<file path="src/rtl/input_buffer_fifo.sv">
// input_buffer_fifo: first-word-fall-through buffer between the trace source
// and the filter/reduce pipeline. The trace source cannot be stalled, so a
// vector arriving while the FIFO is full is dropped and counted; any eof it
// carried is folded into the next stored vector so frame boundaries survive
// (adjacent frames merge instead).
//
// Handshake: downstream side is strict valid/ready. valid_out means the head
// entry is presented on vector_out/eof_out; the entry is consumed on a rising
// edge where valid_out && ready_in. While valid_out && !ready_in the head holds
// steady. ready_in while empty does nothing. The upstream side has valid only:
// valid_in marks a vector every cycle it is high and eof_in is ignored without it.
module input_buffer_fifo #(
  parameter int N          = 8,
  parameter int DATA_WIDTH = 32,
  parameter int IB_DEPTH   = 4,
  localparam int CW        = $clog2(IB_DEPTH + 1)
) (
  input  logic                           clk_in,
  input  logic                           rst_n_in,
  input  logic                           valid_in,
  input  logic                           eof_in,
  input  logic [N-1:0][DATA_WIDTH-1:0]   vector_in,
  input  logic                           ready_in,
  output logic                           valid_out,
  output logic                           eof_out,
  output logic [N-1:0][DATA_WIDTH-1:0]   vector_out,
  output logic [CW-1:0]                  occupancy_out,
  output logic                           full_out,
  output logic                           overflow_out,
  output logic [15:0]                    drop_count_out
);

  localparam int PW = (IB_DEPTH > 1) ? $clog2(IB_DEPTH) : 1;
  localparam logic [PW-1:0] LAST_PTR = PW'(IB_DEPTH - 1);
  localparam logic [CW-1:0] FULL_CNT = CW'(IB_DEPTH);

  logic [N-1:0][DATA_WIDTH-1:0] mem_vec [IB_DEPTH];
  logic [IB_DEPTH-1:0]          mem_eof;

  logic [PW-1:0] wr_ptr;
  logic [PW-1:0] rd_ptr;
  logic [CW-1:0] cnt;
  logic          eof_pending;
  logic          overflow;
  logic [15:0]   drop_count;

  logic rd_ev;
  logic wr_ev;
  logic drop_ev;

  // A full FIFO still accepts a write in a cycle where its head is consumed.
  assign rd_ev   = (cnt != '0) && ready_in;
  assign wr_ev   = valid_in && ((cnt < FULL_CNT) || rd_ev);
  assign drop_ev = valid_in && !wr_ev;

  // Storage array: no reset needed, every read is gated by cnt.
  always_ff @(posedge clk_in) begin
    if (wr_ev) begin
      mem_vec[wr_ptr] <= vector_in;
      mem_eof[wr_ptr] <= eof_in | eof_pending;
    end
  end

  // Pointers, occupancy, and the drop/overflow bookkeeping.
  always_ff @(posedge clk_in or negedge rst_n_in) begin
    if (!rst_n_in) begin
      wr_ptr      <= '0;
      rd_ptr      <= '0;
      cnt         <= '0;
      eof_pending <= 1'b0;
      overflow    <= 1'b0;
      drop_count  <= '0;
    end else begin
      if (wr_ev) begin
        wr_ptr <= (wr_ptr == LAST_PTR) ? '0 : wr_ptr + 1'b1;
      end
      if (rd_ev) begin
        rd_ptr <= (rd_ptr == LAST_PTR) ? '0 : rd_ptr + 1'b1;
      end
      case ({wr_ev, rd_ev})
        2'b10:   cnt <= cnt + 1'b1;
        2'b01:   cnt <= cnt - 1'b1;
        default: cnt <= cnt;
      endcase
      // Write and drop are mutually exclusive, so set and clear never collide.
      if (wr_ev) begin
        eof_pending <= 1'b0;
      end else if (drop_ev && eof_in) begin
        eof_pending <= 1'b1;
      end
      if (drop_ev) begin
        overflow <= 1'b1;
        if (drop_count != 16'hFFFF) begin
          drop_count <= drop_count + 16'd1;
        end
      end
    end
  end

  // Head presentation, forced to zero while empty.
  always_comb begin
    valid_out  = (cnt != '0);
    eof_out    = 1'b0;
    vector_out = '0;
    if (valid_out) begin
      eof_out    = mem_eof[rd_ptr];
      vector_out = mem_vec[rd_ptr];
    end
  end

  assign occupancy_out  = cnt;
  assign full_out       = (cnt == FULL_CNT);
  assign overflow_out   = overflow;
  assign drop_count_out = drop_count;

endmodule
</file>
<file path="config.mk">
export PLATFORM = ihp-sg13g2
export DESIGN_NAME = input_buffer_fifo
export DESIGN_NICKNAME = d
export VERILOG_FILES = /design/src/rtl/input_buffer_fifo.sv
export SDC_FILE = /design/constraint.sdc
export NUM_CORES = 1
export LEC_CHECK = 0
export ABC_AREA = 0
export BUFFER_PORTS_ARGS = -buffer_cell sg13g2_buf_2
export CORE_AREA = 20 20 525 528
export DETAILED_ROUTE_END_ITERATION = 10
export DIE_AREA = 0 0 545 548
export HOLD_SLACK_MARGIN = 0.1
export PLACE_DENSITY = 0.54
export SETUP_SLACK_MARGIN = 0.1
export SLEW_MARGIN = 5
export SYNTH_ARGS = -nofsm -noshare
export SYNTH_HDL_FRONTEND = slang
export SYNTH_SLANG_ARGS = --single-unit
</file>
<file path="constraint.sdc">
create_clock -name clk_in -period 1 [get_ports clk_in]
set_input_delay 0 -clock clk_in [delete_from_list [all_inputs] [get_ports clk_in]]
set_output_delay 0 -clock clk_in [all_outputs]
set_load 0.1 [all_outputs]
</file>
==> results.sh, run 1 <==
export IMPL_status="complete, but fails checks"
export IMPL_layout_setup_ws_ns=-0.5369
export IMPL_gp_congestion=0.5245
export IMPL_cp_cell_sequence="buf_8 -> buf_8 -> buf_8 -> mux4_1 -> nor2b_2 -> buf_16"
export IMPL_grt_max_degree=17
export IMPL_crit_path_end_kind="primary output"
export IMPL_setup_viol=1306
export IMPL_initial_core_util_pct=34.96
export IMPL_place_area_mm2=0.1136
export IMPL_area_growth_pct=50.47
export IMPL_synthMostInstantiatedCell="dfrbpq_1"
export IMPL_timing_rr_end="mem_vec[1][188]"
export IMPL_detailed_place_hpwl_mm=141.0
export IMPL_rrSetupSlack_ns=-0.28
export IMPL_ys_types=33
export IMPL_worstSetupEndpoint="vector_out[29]"
export IMPL_antenna_found_initial=1
export IMPL_htree_levels=5
export IMPL_critPathArrivalTime_ns=1.54
export IMPL_cts_root_buf="buf_16"
export IMPL_cp_start_kind="flop"
export IMPL_cts_made_buffers=181
export IMPL_initialDrtViolationCount=863
export IMPL_clk_pin_slew_ns=0.02
export IMPL_post_synth_top_area_cell="dfrbpq_1"
export IMPL_criticalPathCategory="flop to primary output"
export IMPL_cts_tree="built"
export IMPL_synth_top_cell_area_share_pct=58.18
export IMPL_nFillCells=12807
export IMPL_grt_pass1_vias=34167
export IMPL_synthTopCellsByCount="dfrbpq_1, mux2_1, nor2b_1, mux4_1, buf_8"
export IMPL_routed_via_count=29420
export IMPL_final_nets=5763
export IMPL_postCtsHoldBufs=504
export IMPL_avgSynthCellArea_um2=30.23
export IMPL_postSynthCellCount=2933
export IMPL_hold_class="primary input to flop"
export IMPL_dr_wl_metal4_um=584
export IMPL_final_period_utilization_pct=153.7
export IMPL_wl_per_cell_um=33.63
export IMPL_reg2reg_from="occupancy_out[2]"
export IMPL_drv_fanout=1
export IMPL_die_y_um=548
export IMPL_critPathLaunch="rd_ptr[0]"
export IMPL_ys_seq_area_share_pct=58.18
export IMPL_final_setup_skew_ns=0.01121
export IMPL_overflow=0
export IMPL_synthTopCellsByArea="dfrbpq_1, mux2_1, mux4_1"
export IMPL_ys_ff_latch=1053
export IMPL_die_area_mm2=0.2987
export IMPL_rsz0062_at_grt="true"
export IMPL_slowest_stage="mux4_1"
export IMPL_final_area_mm2=0.1334
export IMPL_dr_pass1_iters=4
export IMPL_cap_violations=0
export IMPL_ioPinCount=540
export IMPL_core_region_area_mm2=0.2536
export IMPL_grt_pass1_wl_mm=272.0
export IMPL_critPathMostFrequentCell="buf_8"
export IMPL_min_path_cells=5
export IMPL_crit_required_ns=1.00
export IMPL_drive_above_1_share_pct=25.81
export IMPL_synth_cell_area_mm2=0.08866
export IMPL_fin_crit_ns=1.537
export IMPL_cp_max_fo=8
export IMPL_wl_metal2_mm=94.80
export IMPL_grt_use_total_pct=7.853
export IMPL_dp_worst_setup_slack_ns=-0.4861
export IMPL_synth_flop_cell="dfrbpq_1"
export IMPL_rr_worst_depth=7
export IMPL_relSlewSlack_pct=90.47
export IMPL_yosys_warnings=1
export IMPL_cts_max_path_buffers=4
export IMPL_slowest_delay_ns=0.26
export IMPL_wirelength_mm=185.1
export IMPL_clock_sinks=1053
export IMPL_io_buffers=539
export IMPL_tapCellCount=0
export IMPL_worstSkewPairLatency_ns=0.43
export IMPL_hold_violations=0
export IMPL_worstMarginPinSlew_ns=0.2390
export IMPL_violations="fanout limit, setup timing"
export IMPL_drc=0
export IMPL_wl_metal3_mm=89.73
export IMPL_dieWidth_um=545
export IMPL_rows=133
export IMPL_final_max_slew_viol_count=0
export IMPL_via_per_inst=5.343
export IMPL_max_freq_ghz=0.6506
export IMPL_antenna_left=0
## layout by cell type (no fill, tap or decap), types with 8 or more instances in the layout
| master | Yosys | layout |
|---|---|---|
| buf_2 | 51 | 366 |
| dlygate4sd3_1 | 0 | 504 |
| mux2_1 | 1028 | 1028 |
| buf_8 | 61 | 167 |
| tiehi | 1 | 1028 |
| nor2_1 | 15 | 15 |
| a21oi_1 | 15 | 15 |
| mux4_1 | 258 | 258 |
| buf_16 | 53 | 527 |
| nor2b_1 | 260 | 10 |
| nand2_1 | 9 | 9 |
| nor2b_2 | 1 | 251 |
| buf_4 | 59 | 89 |
| nand3_1 | 8 | 8 |
| dfrbpq_1 | 1053 | 1048 |
| buf_1 | 4 | 120 |
## registers in the layout, summed over array words and instances (netlist names)
name / count
eof_pending: 1
drop_count_out: 16
overflow_out: 1
wr_ptr: 2
rd_ptr: 2
mem_vec: 1024
occupancy_out: 3
mem_eof: 4
## area by class of cell
type                            count  area (um^2)  share of cell area (%)
Antenna cell                        1        5.443                0.004080
Inverter                            8        45.36                 0.03400
Sequential cell                  1053        51590                   38.67
Timing Repair Buffer             1587        33140                   24.84
Multi-Input combinational cell   1643        32750                   24.55
Tie cell                         1028         7461                   5.592
Clock buffer                      186         8415                   6.308
## critical path, delay by kind of cell (launching register included)
family / cells / cell delay (ns)
muxes: 1 / 0.26
DFF: 1 / 0.21
and+or+nand+nor: 1 / 0.18
buffers and inverters: 4 / 0.46
## per-stage QoR
step                utilization [%]  cells  setup TNS (ns)  hold slack (ns)
floorplan                         -   3960         -307.93          0.09701
global placement              44.78   4768         -201.70           0.2195
detailed placement            44.80   4772         -212.94           0.2194
CTS                           52.19   5483         -409.44          -0.1087
global route                  52.60   5505         -476.34         -0.07659
finish                        52.60   5506         -321.76          0.01486
## repair_timing
item	4_1_cts	5_1_grt
gates cloned	0	0
pin swaps	1	2
hold endpoints to repair	1062	6
gates resized for setup	273	78
endpoints found under the setup margin	1324	1329
setup buffers	21	22
## cells by family (layout without fill, tap and decap cells)
logic type | after synthesis | after routing | share of synthesized area [%]
compound gates | 24 | 24 | 0.2538
xor+xnor | 6 | 6 | 0.09823
buf+inv | 236 | 1781 | 5.906
flops | 1053 | 1053 | 58.18
mux | 1286 | 1286 | 32.12
other cells | 1 | 1029 | 0.008186
simple gates | 327 | 327 | 3.428
## worst min-delay path by stage
| stage | from | endpoint | slack, ns |
|---|---|---|---|
| 2_1_floorplan | rst_n_in | drop_count_out[0] | 0.1 |
| 3_3_place_gp | vector_in[213] | mem_vec[1][213] | 0.22 |
| 3_5_place_dp | vector_in[254] | mem_vec[1][254] | 0.22 |
| 4_1_cts | valid_in | wr_ptr[1] | -0.11 |
| 5_1_grt | valid_in | wr_ptr[1] | -0.08 |
| 6_report | valid_in | wr_ptr[1] | 0.01 |
## layer usage
| metal | track usage (%) | share of wire [%] |
|---|---|---|
| Metal5 | 0 | 0.010 |
| Metal2 | 17.56 | 51 |
| Metal4 | 0 | 0.32 |
| Metal3 | 14.10 | 48 |
Power of run 1 is not shown: default switching activity piles up to over one toggle a cycle in this logic, so the estimate is an artifact.
==> inputs of run 2 (changes only) <==
Settings changed: CORE_AREA 20 20 525 528 to 20 20 377 736, CTS_BUF_LIST set to sg13g2_buf_16, DIE_AREA 0 0 545 548 to 0 0 397 756.
==> run 2 against run 1 <==
Effect of this change:
- the flow finishes with violations (hold timing, fanout limit, setup timing)
- hold slack worse by 0.045 ns
- register-to-register slack got worse by 0.08 ns
- clock-buffer cell count decreased by 1
- final cell count up 1.5%
- global-route usage grew 0.68 points
- highest routed layer is now Metal4
==> results.sh, run 2 (synthesis results as in run 1) <==
export IMPL_status="complete, but fails checks"
export IMPL_violations="hold timing, fanout limit, setup timing"
export IMPL_antenna_left=0
export IMPL_initialDrtViolationCount=1139
export IMPL_via_per_inst=5.431
export IMPL_die_area_mm2=0.3001
export IMPL_antenna_found_initial=0
export IMPL_dp_cells=4745
export IMPL_rsz0062_at_grt="true"
export IMPL_cts_max_path_buffers=4
export IMPL_relSlewSlack_pct=88.23
export IMPL_critPathArrivalTime_ns=1.53
export IMPL_final_cells=5590
export IMPL_final_setup_skew_ns=0.01474
export IMPL_rr_worst_depth=9
export IMPL_tapCellCount=0
export IMPL_routed_via_count=30359
export IMPL_worstSkewPairLatency_ns=0.43
export IMPL_diodes=0
export IMPL_gp_congestion=0.5927
export IMPL_htree_levels=5
export IMPL_grt_max_degree=17
export IMPL_largest_register="mem_vec"
export IMPL_crit_cells=7
export IMPL_min_path_cells=5
export IMPL_hold_violations=1
export IMPL_grt_pass1_wl_mm=290.3
export IMPL_initial_core_util_pct=34.98
export IMPL_wirelength_mm=200.4
export IMPL_detailed_place_hpwl_mm=153.2
export IMPL_nFillCells=12481
export IMPL_timing_hold_ws_ns=-0.02994
export IMPL_final_nets=5848
export IMPL_criticalPathCategory="flop to primary output"
export IMPL_cts_tree="built"
export IMPL_crit_buf_inv=5
export IMPL_cp_start_kind="flop"
export IMPL_wl_per_cell_um=35.85
export IMPL_grt_pass1_vias=34387
export IMPL_cts_root_buf="buf_16"
export IMPL_crit_path_end_kind="primary output"
export IMPL_rows=188
export IMPL_setup_viol=1305
export IMPL_place_area_mm2=0.1134
export IMPL_grt_use_total_pct=8.532
export IMPL_fin_util_pct=54.33
export IMPL_largest_reg_flops=1024
export IMPL_core_region_area_mm2=0.2534
export IMPL_overflow=0
export IMPL_drive_above_1_share_pct=26.28
export IMPL_hold_class="primary input to flop"
export IMPL_cp_cell_sequence="buf_16 -> buf_8 -> buf_16 -> buf_16 -> mux4_1 -> nor2b_2 -> buf_16"
export IMPL_die_y_um=756
export IMPL_multiInputGateArea_mm2=0.03278
export IMPL_slowest_stage="dfrbpq_2"
export IMPL_drv_fanout=1
export IMPL_dieWidth_um=397
export IMPL_layout_setup_ws_ns=-0.5333
export IMPL_worstMarginPinSlew_ns=0.2951
export IMPL_max_freq_ghz=0.6522
export IMPL_cap_violations=0
export IMPL_dp_worst_setup_slack_ns=-0.3550
export IMPL_final_cell_mix="dfrbpq_1, mux2_1, tiehi"
export IMPL_final_area_mm2=0.1377
export IMPL_clock_sinks=1053
export IMPL_area_growth_pct=55.31
export IMPL_drc=0
export IMPL_path_delay_family="buffers and inverters"
export IMPL_cts_made_buffers=181
export IMPL_final_max_slew_viol_count=0
export IMPL_ioPinCount=540
export IMPL_regArea_mm2=0.05160
export IMPL_crit_required_ns=1.00
export IMPL_fin_crit_ns=1.533
export IMPL_cp_max_fo=8
export IMPL_io_buffers=539
export IMPL_layout_commonest_cell="dfrbpq_1"
export IMPL_dr_pass1_iters=4
export IMPL_clk_pin_slew_ns=0.03
export IMPL_critPathMostFrequentCell="buf_16"
export IMPL_final_period_utilization_pct=153.3
export IMPL_slowest_delay_ns=0.21
run 2: repair_timing:
action	CTS	global route
hold buffers	536	4
hold endpoints to repair	1063	22
pin swaps	5	3
setup buffers	56	63
resized for setup	449	139
setup endpoints to repair	1328	1328
run 2: metal layers:
layer	track usage (%)	wire length, um	share of wire, %
Metal3	12.98	83540	42
Metal5	0	0	0
Metal2	21.92	114800	57
Metal4	0.07059	2000	1.0
run 2: final cells by class:
| class | instances | share of cell area [%] |
|---|---|---|
| sequential | 1053 | 37.47 |
| inverter | 8 | 0.03821 |
| clock inverter | 1 | 0.007906 |
| multi-input combinational | 1643 | 23.80 |
| timing repair buffer | 1672 | 27.17 |
| tie | 1028 | 5.418 |
| clock buffer | 185 | 6.094 |
run 2: final timing paths:
| path | slack (ns) | startpoint | endpoint |
|---|---|---|---|
| worst max-delay path | -0.53 | rd_ptr[0] | vector_out[29] |
| worst min-delay path | -0.03 | valid_in | wr_ptr[1] |
| worst max register to register | -0.36 | occupancy_out[2] | mem_vec[1][72] |
| worst min register to register | 0.28 | overflow_out | overflow_out |
| max in group asynchronous | 0.30 | rst_n_in | drop_count_out[6] |
| min in group asynchronous | 0.30 | rst_n_in | drop_count_out[0] |
run 2: through the flow:
stage,hold slack (ns),setup TNS [ns]
final,-0.02994,-342.22
after global routing,-0.1672,-495.77
after CTS,-0.1611,-356.70
after detailed placement,0.2188,-278.71
after global placement,0.2162,-262.53
after floorplan,0.09701,-307.93
run 2: worst min-delay path: stages:
cell and delay [ns]:
buf_2 0.09, nand2_1 0.07, buf_1 0.07, o21ai_1 0.06, nand2b_1 0.04
Power of run 2 is left out for the same reason.
==> inputs of run 3 (changes only) <==
Settings changed: MAX_ROUTING_LAYER set to Metal4.
==> run 3 against run 2 <==
Effect of this change:
- via count down 0.59%
- setup slack worse by 0.0029 ns
- sequential share of layout area up 0.064 points
- core utilization fell by 0.093 points
- clock skew fell by 0.0025 ns
- critical path type unchanged
- register-to-register slack about the same
- the flow still finishes with violations (hold timing, fanout limit, setup timing)
- routed wire length is 0.15% lower
- first-iteration DRC count down 9.0%
- global-route usage up 3.2 points
==> results.sh, run 3 (synthesis results as in run 1) <==
export IMPL_status="complete, but fails checks"
export IMPL_violations="hold timing, fanout limit, setup timing"
export IMPL_initial_core_util_pct=34.98
export IMPL_layout_setup_ws_ns=-0.5363
export IMPL_cap_violations=0
export IMPL_final_cell_mix="dfrbpq_1, mux2_1, tiehi"
export IMPL_rows=188
export IMPL_max_freq_ghz=0.6509
export IMPL_final_setup_skew_ns=0.01221
export IMPL_diodes=0
export IMPL_antenna_found_initial=0
export IMPL_clk_pin_slew_ns=0.03
export IMPL_gp_congestion=0.7352
export IMPL_drv_fanout=1
export IMPL_cts_max_path_buffers=4
export IMPL_hold_violations=1
export IMPL_crit_required_ns=1.00
export IMPL_htree_levels=5
export IMPL_via_per_inst=5.407
export IMPL_setup_viol=1307
export IMPL_wl_metal3_mm=83.27
export IMPL_drc=0
export IMPL_crit_path_end_kind="primary output"
export IMPL_wl_per_cell_um=35.84
export IMPL_final_nets=5840
export IMPL_final_period_utilization_pct=153.6
export IMPL_critPathArrivalTime_ns=1.54
export IMPL_dr_wl_metal4_mm=1.783
export IMPL_rsz0062_at_grt="true"
export IMPL_tapCellCount=0
export IMPL_dp_worst_setup_slack_ns=-0.3550
export IMPL_die_area_mm2=0.3001
export IMPL_fin_crit_ns=1.536
export IMPL_wl_metal2_mm=115.0
export IMPL_cts_tree="built"
export IMPL_dr_pass1_iters=4
export IMPL_cts_made_buffers=181
export IMPL_cp_start_kind="flop"
export IMPL_drive_above_1_share_pct=26.28
export IMPL_timing_hold_ws_ns=-0.04238
export IMPL_cts_root_buf="buf_16"
export IMPL_grt_max_degree=17
export IMPL_grt_pass1_wl_mm=290.7
export IMPL_relSlewSlack_pct=86.80
export IMPL_grt_pass1_vias=34592
export IMPL_worstSkewPairLatency_ns=0.42
export IMPL_worstMarginPinSlew_ns=0.3311
export IMPL_antenna_left=0
export IMPL_largest_reg_flops=1024
export IMPL_io_buffers=539
export IMPL_layout_commonest_cell="dfrbpq_1"
export IMPL_core_region_area_mm2=0.2534
export IMPL_cp_max_fo=8
export IMPL_setup_tns_ns=-349.62
export IMPL_area_growth_pct=55.05
export IMPL_initialDrtViolationCount=1036
export IMPL_dieWidth_um=397
export IMPL_criticalPathCategory="flop to primary output"
export IMPL_largest_register="mem_vec"
export IMPL_overflow=0
export IMPL_die_y_um=756
export IMPL_routed_via_count=30181
export IMPL_hold_class="primary input to flop"
export IMPL_clock_sinks=1053
export IMPL_detailed_place_hpwl_mm=153.2
export IMPL_final_max_slew_viol_count=0
export IMPL_ioPinCount=540
export IMPL_grt_use_total_pct=11.75
export IMPL_wirelength_mm=200.1
run 3: cell count changes in the layout (fill, tap and decap cells not counted), sizes merged:
cell         previous run  this run
buf                  1317      1312
dlygate4sd3           540       537
run 3: routing by layer:
| metal | share of wire (%) | global-route usage, % | vias to the layer above |
|---|---|---|---|
| Metal1 | - | - | 16257 |
| Metal2 | 57 | 21.81 | 13797 |
| Metal5 | 0 | - | - |
| Metal3 | 42 | 12.99 | 127 |
| Metal4 | 0.89 | 0.1550 | 0 |
run 3: layout make-up:
cell class / instances / area, um^2
Fill cell: 12493 / 116000
Sequential cell: 1053 / 51600
Timing Repair Buffer: 1664 / 37180
Clock inverter: 1 / 10.89
Tie cell: 1028 / 7461
Inverter: 8 / 52.62
Multi-Input combinational cell: 1643 / 32780
Clock buffer: 185 / 8392
run 3: metrics by stage:
stage | util (%) | area (um^2) | std cells
after floorplan | - | 96700 | 3960
after global placement | 44.72 | 113400 | 4744
after detailed placement | 44.73 | 113400 | 4745
after CTS | 53.32 | 135100 | 5523
after global routing | 54.24 | 137500 | 5582
final | 54.24 | 137500 | 5582
run 3: repair_timing:
item / in CTS / in global routing
hold buffers: 536 / 1
pin swaps: 5 / 3
gates resized for setup: 449 / 127
setup endpoints to repair: 1328 / 1328
endpoints found under the hold margin: 1063 / 13
setup buffers: 56 / 58
run 3: final timing paths:
check	cells after the start	to	slack (ns)	from
max in group asynchronous	3	drop_count_out[6]	0.29	rst_n_in
worst max register to register	10	mem_vec[0][180]	-0.37	occupancy_out[2]
min in group asynchronous	3	drop_count_out[0]	0.30	rst_n_in
worst min-delay path	5	wr_ptr[1]	-0.04	valid_in
worst min register to register	1	overflow_out	0.28	overflow_out
worst max-delay path	7	vector_out[244]	-0.54	rd_ptr[0]
run 3: worst max-delay path, cell delays in order (launching register included):
cell	delay, ns
dfrbpq_2	0.21
buf_16	0.10
buf_8	0.09
buf_16	0.09
buf_8	0.08
mux4_1	0.25
nor2b_2	0.17
buf_16	0.11
Power of run 3 is left out for the same reason.
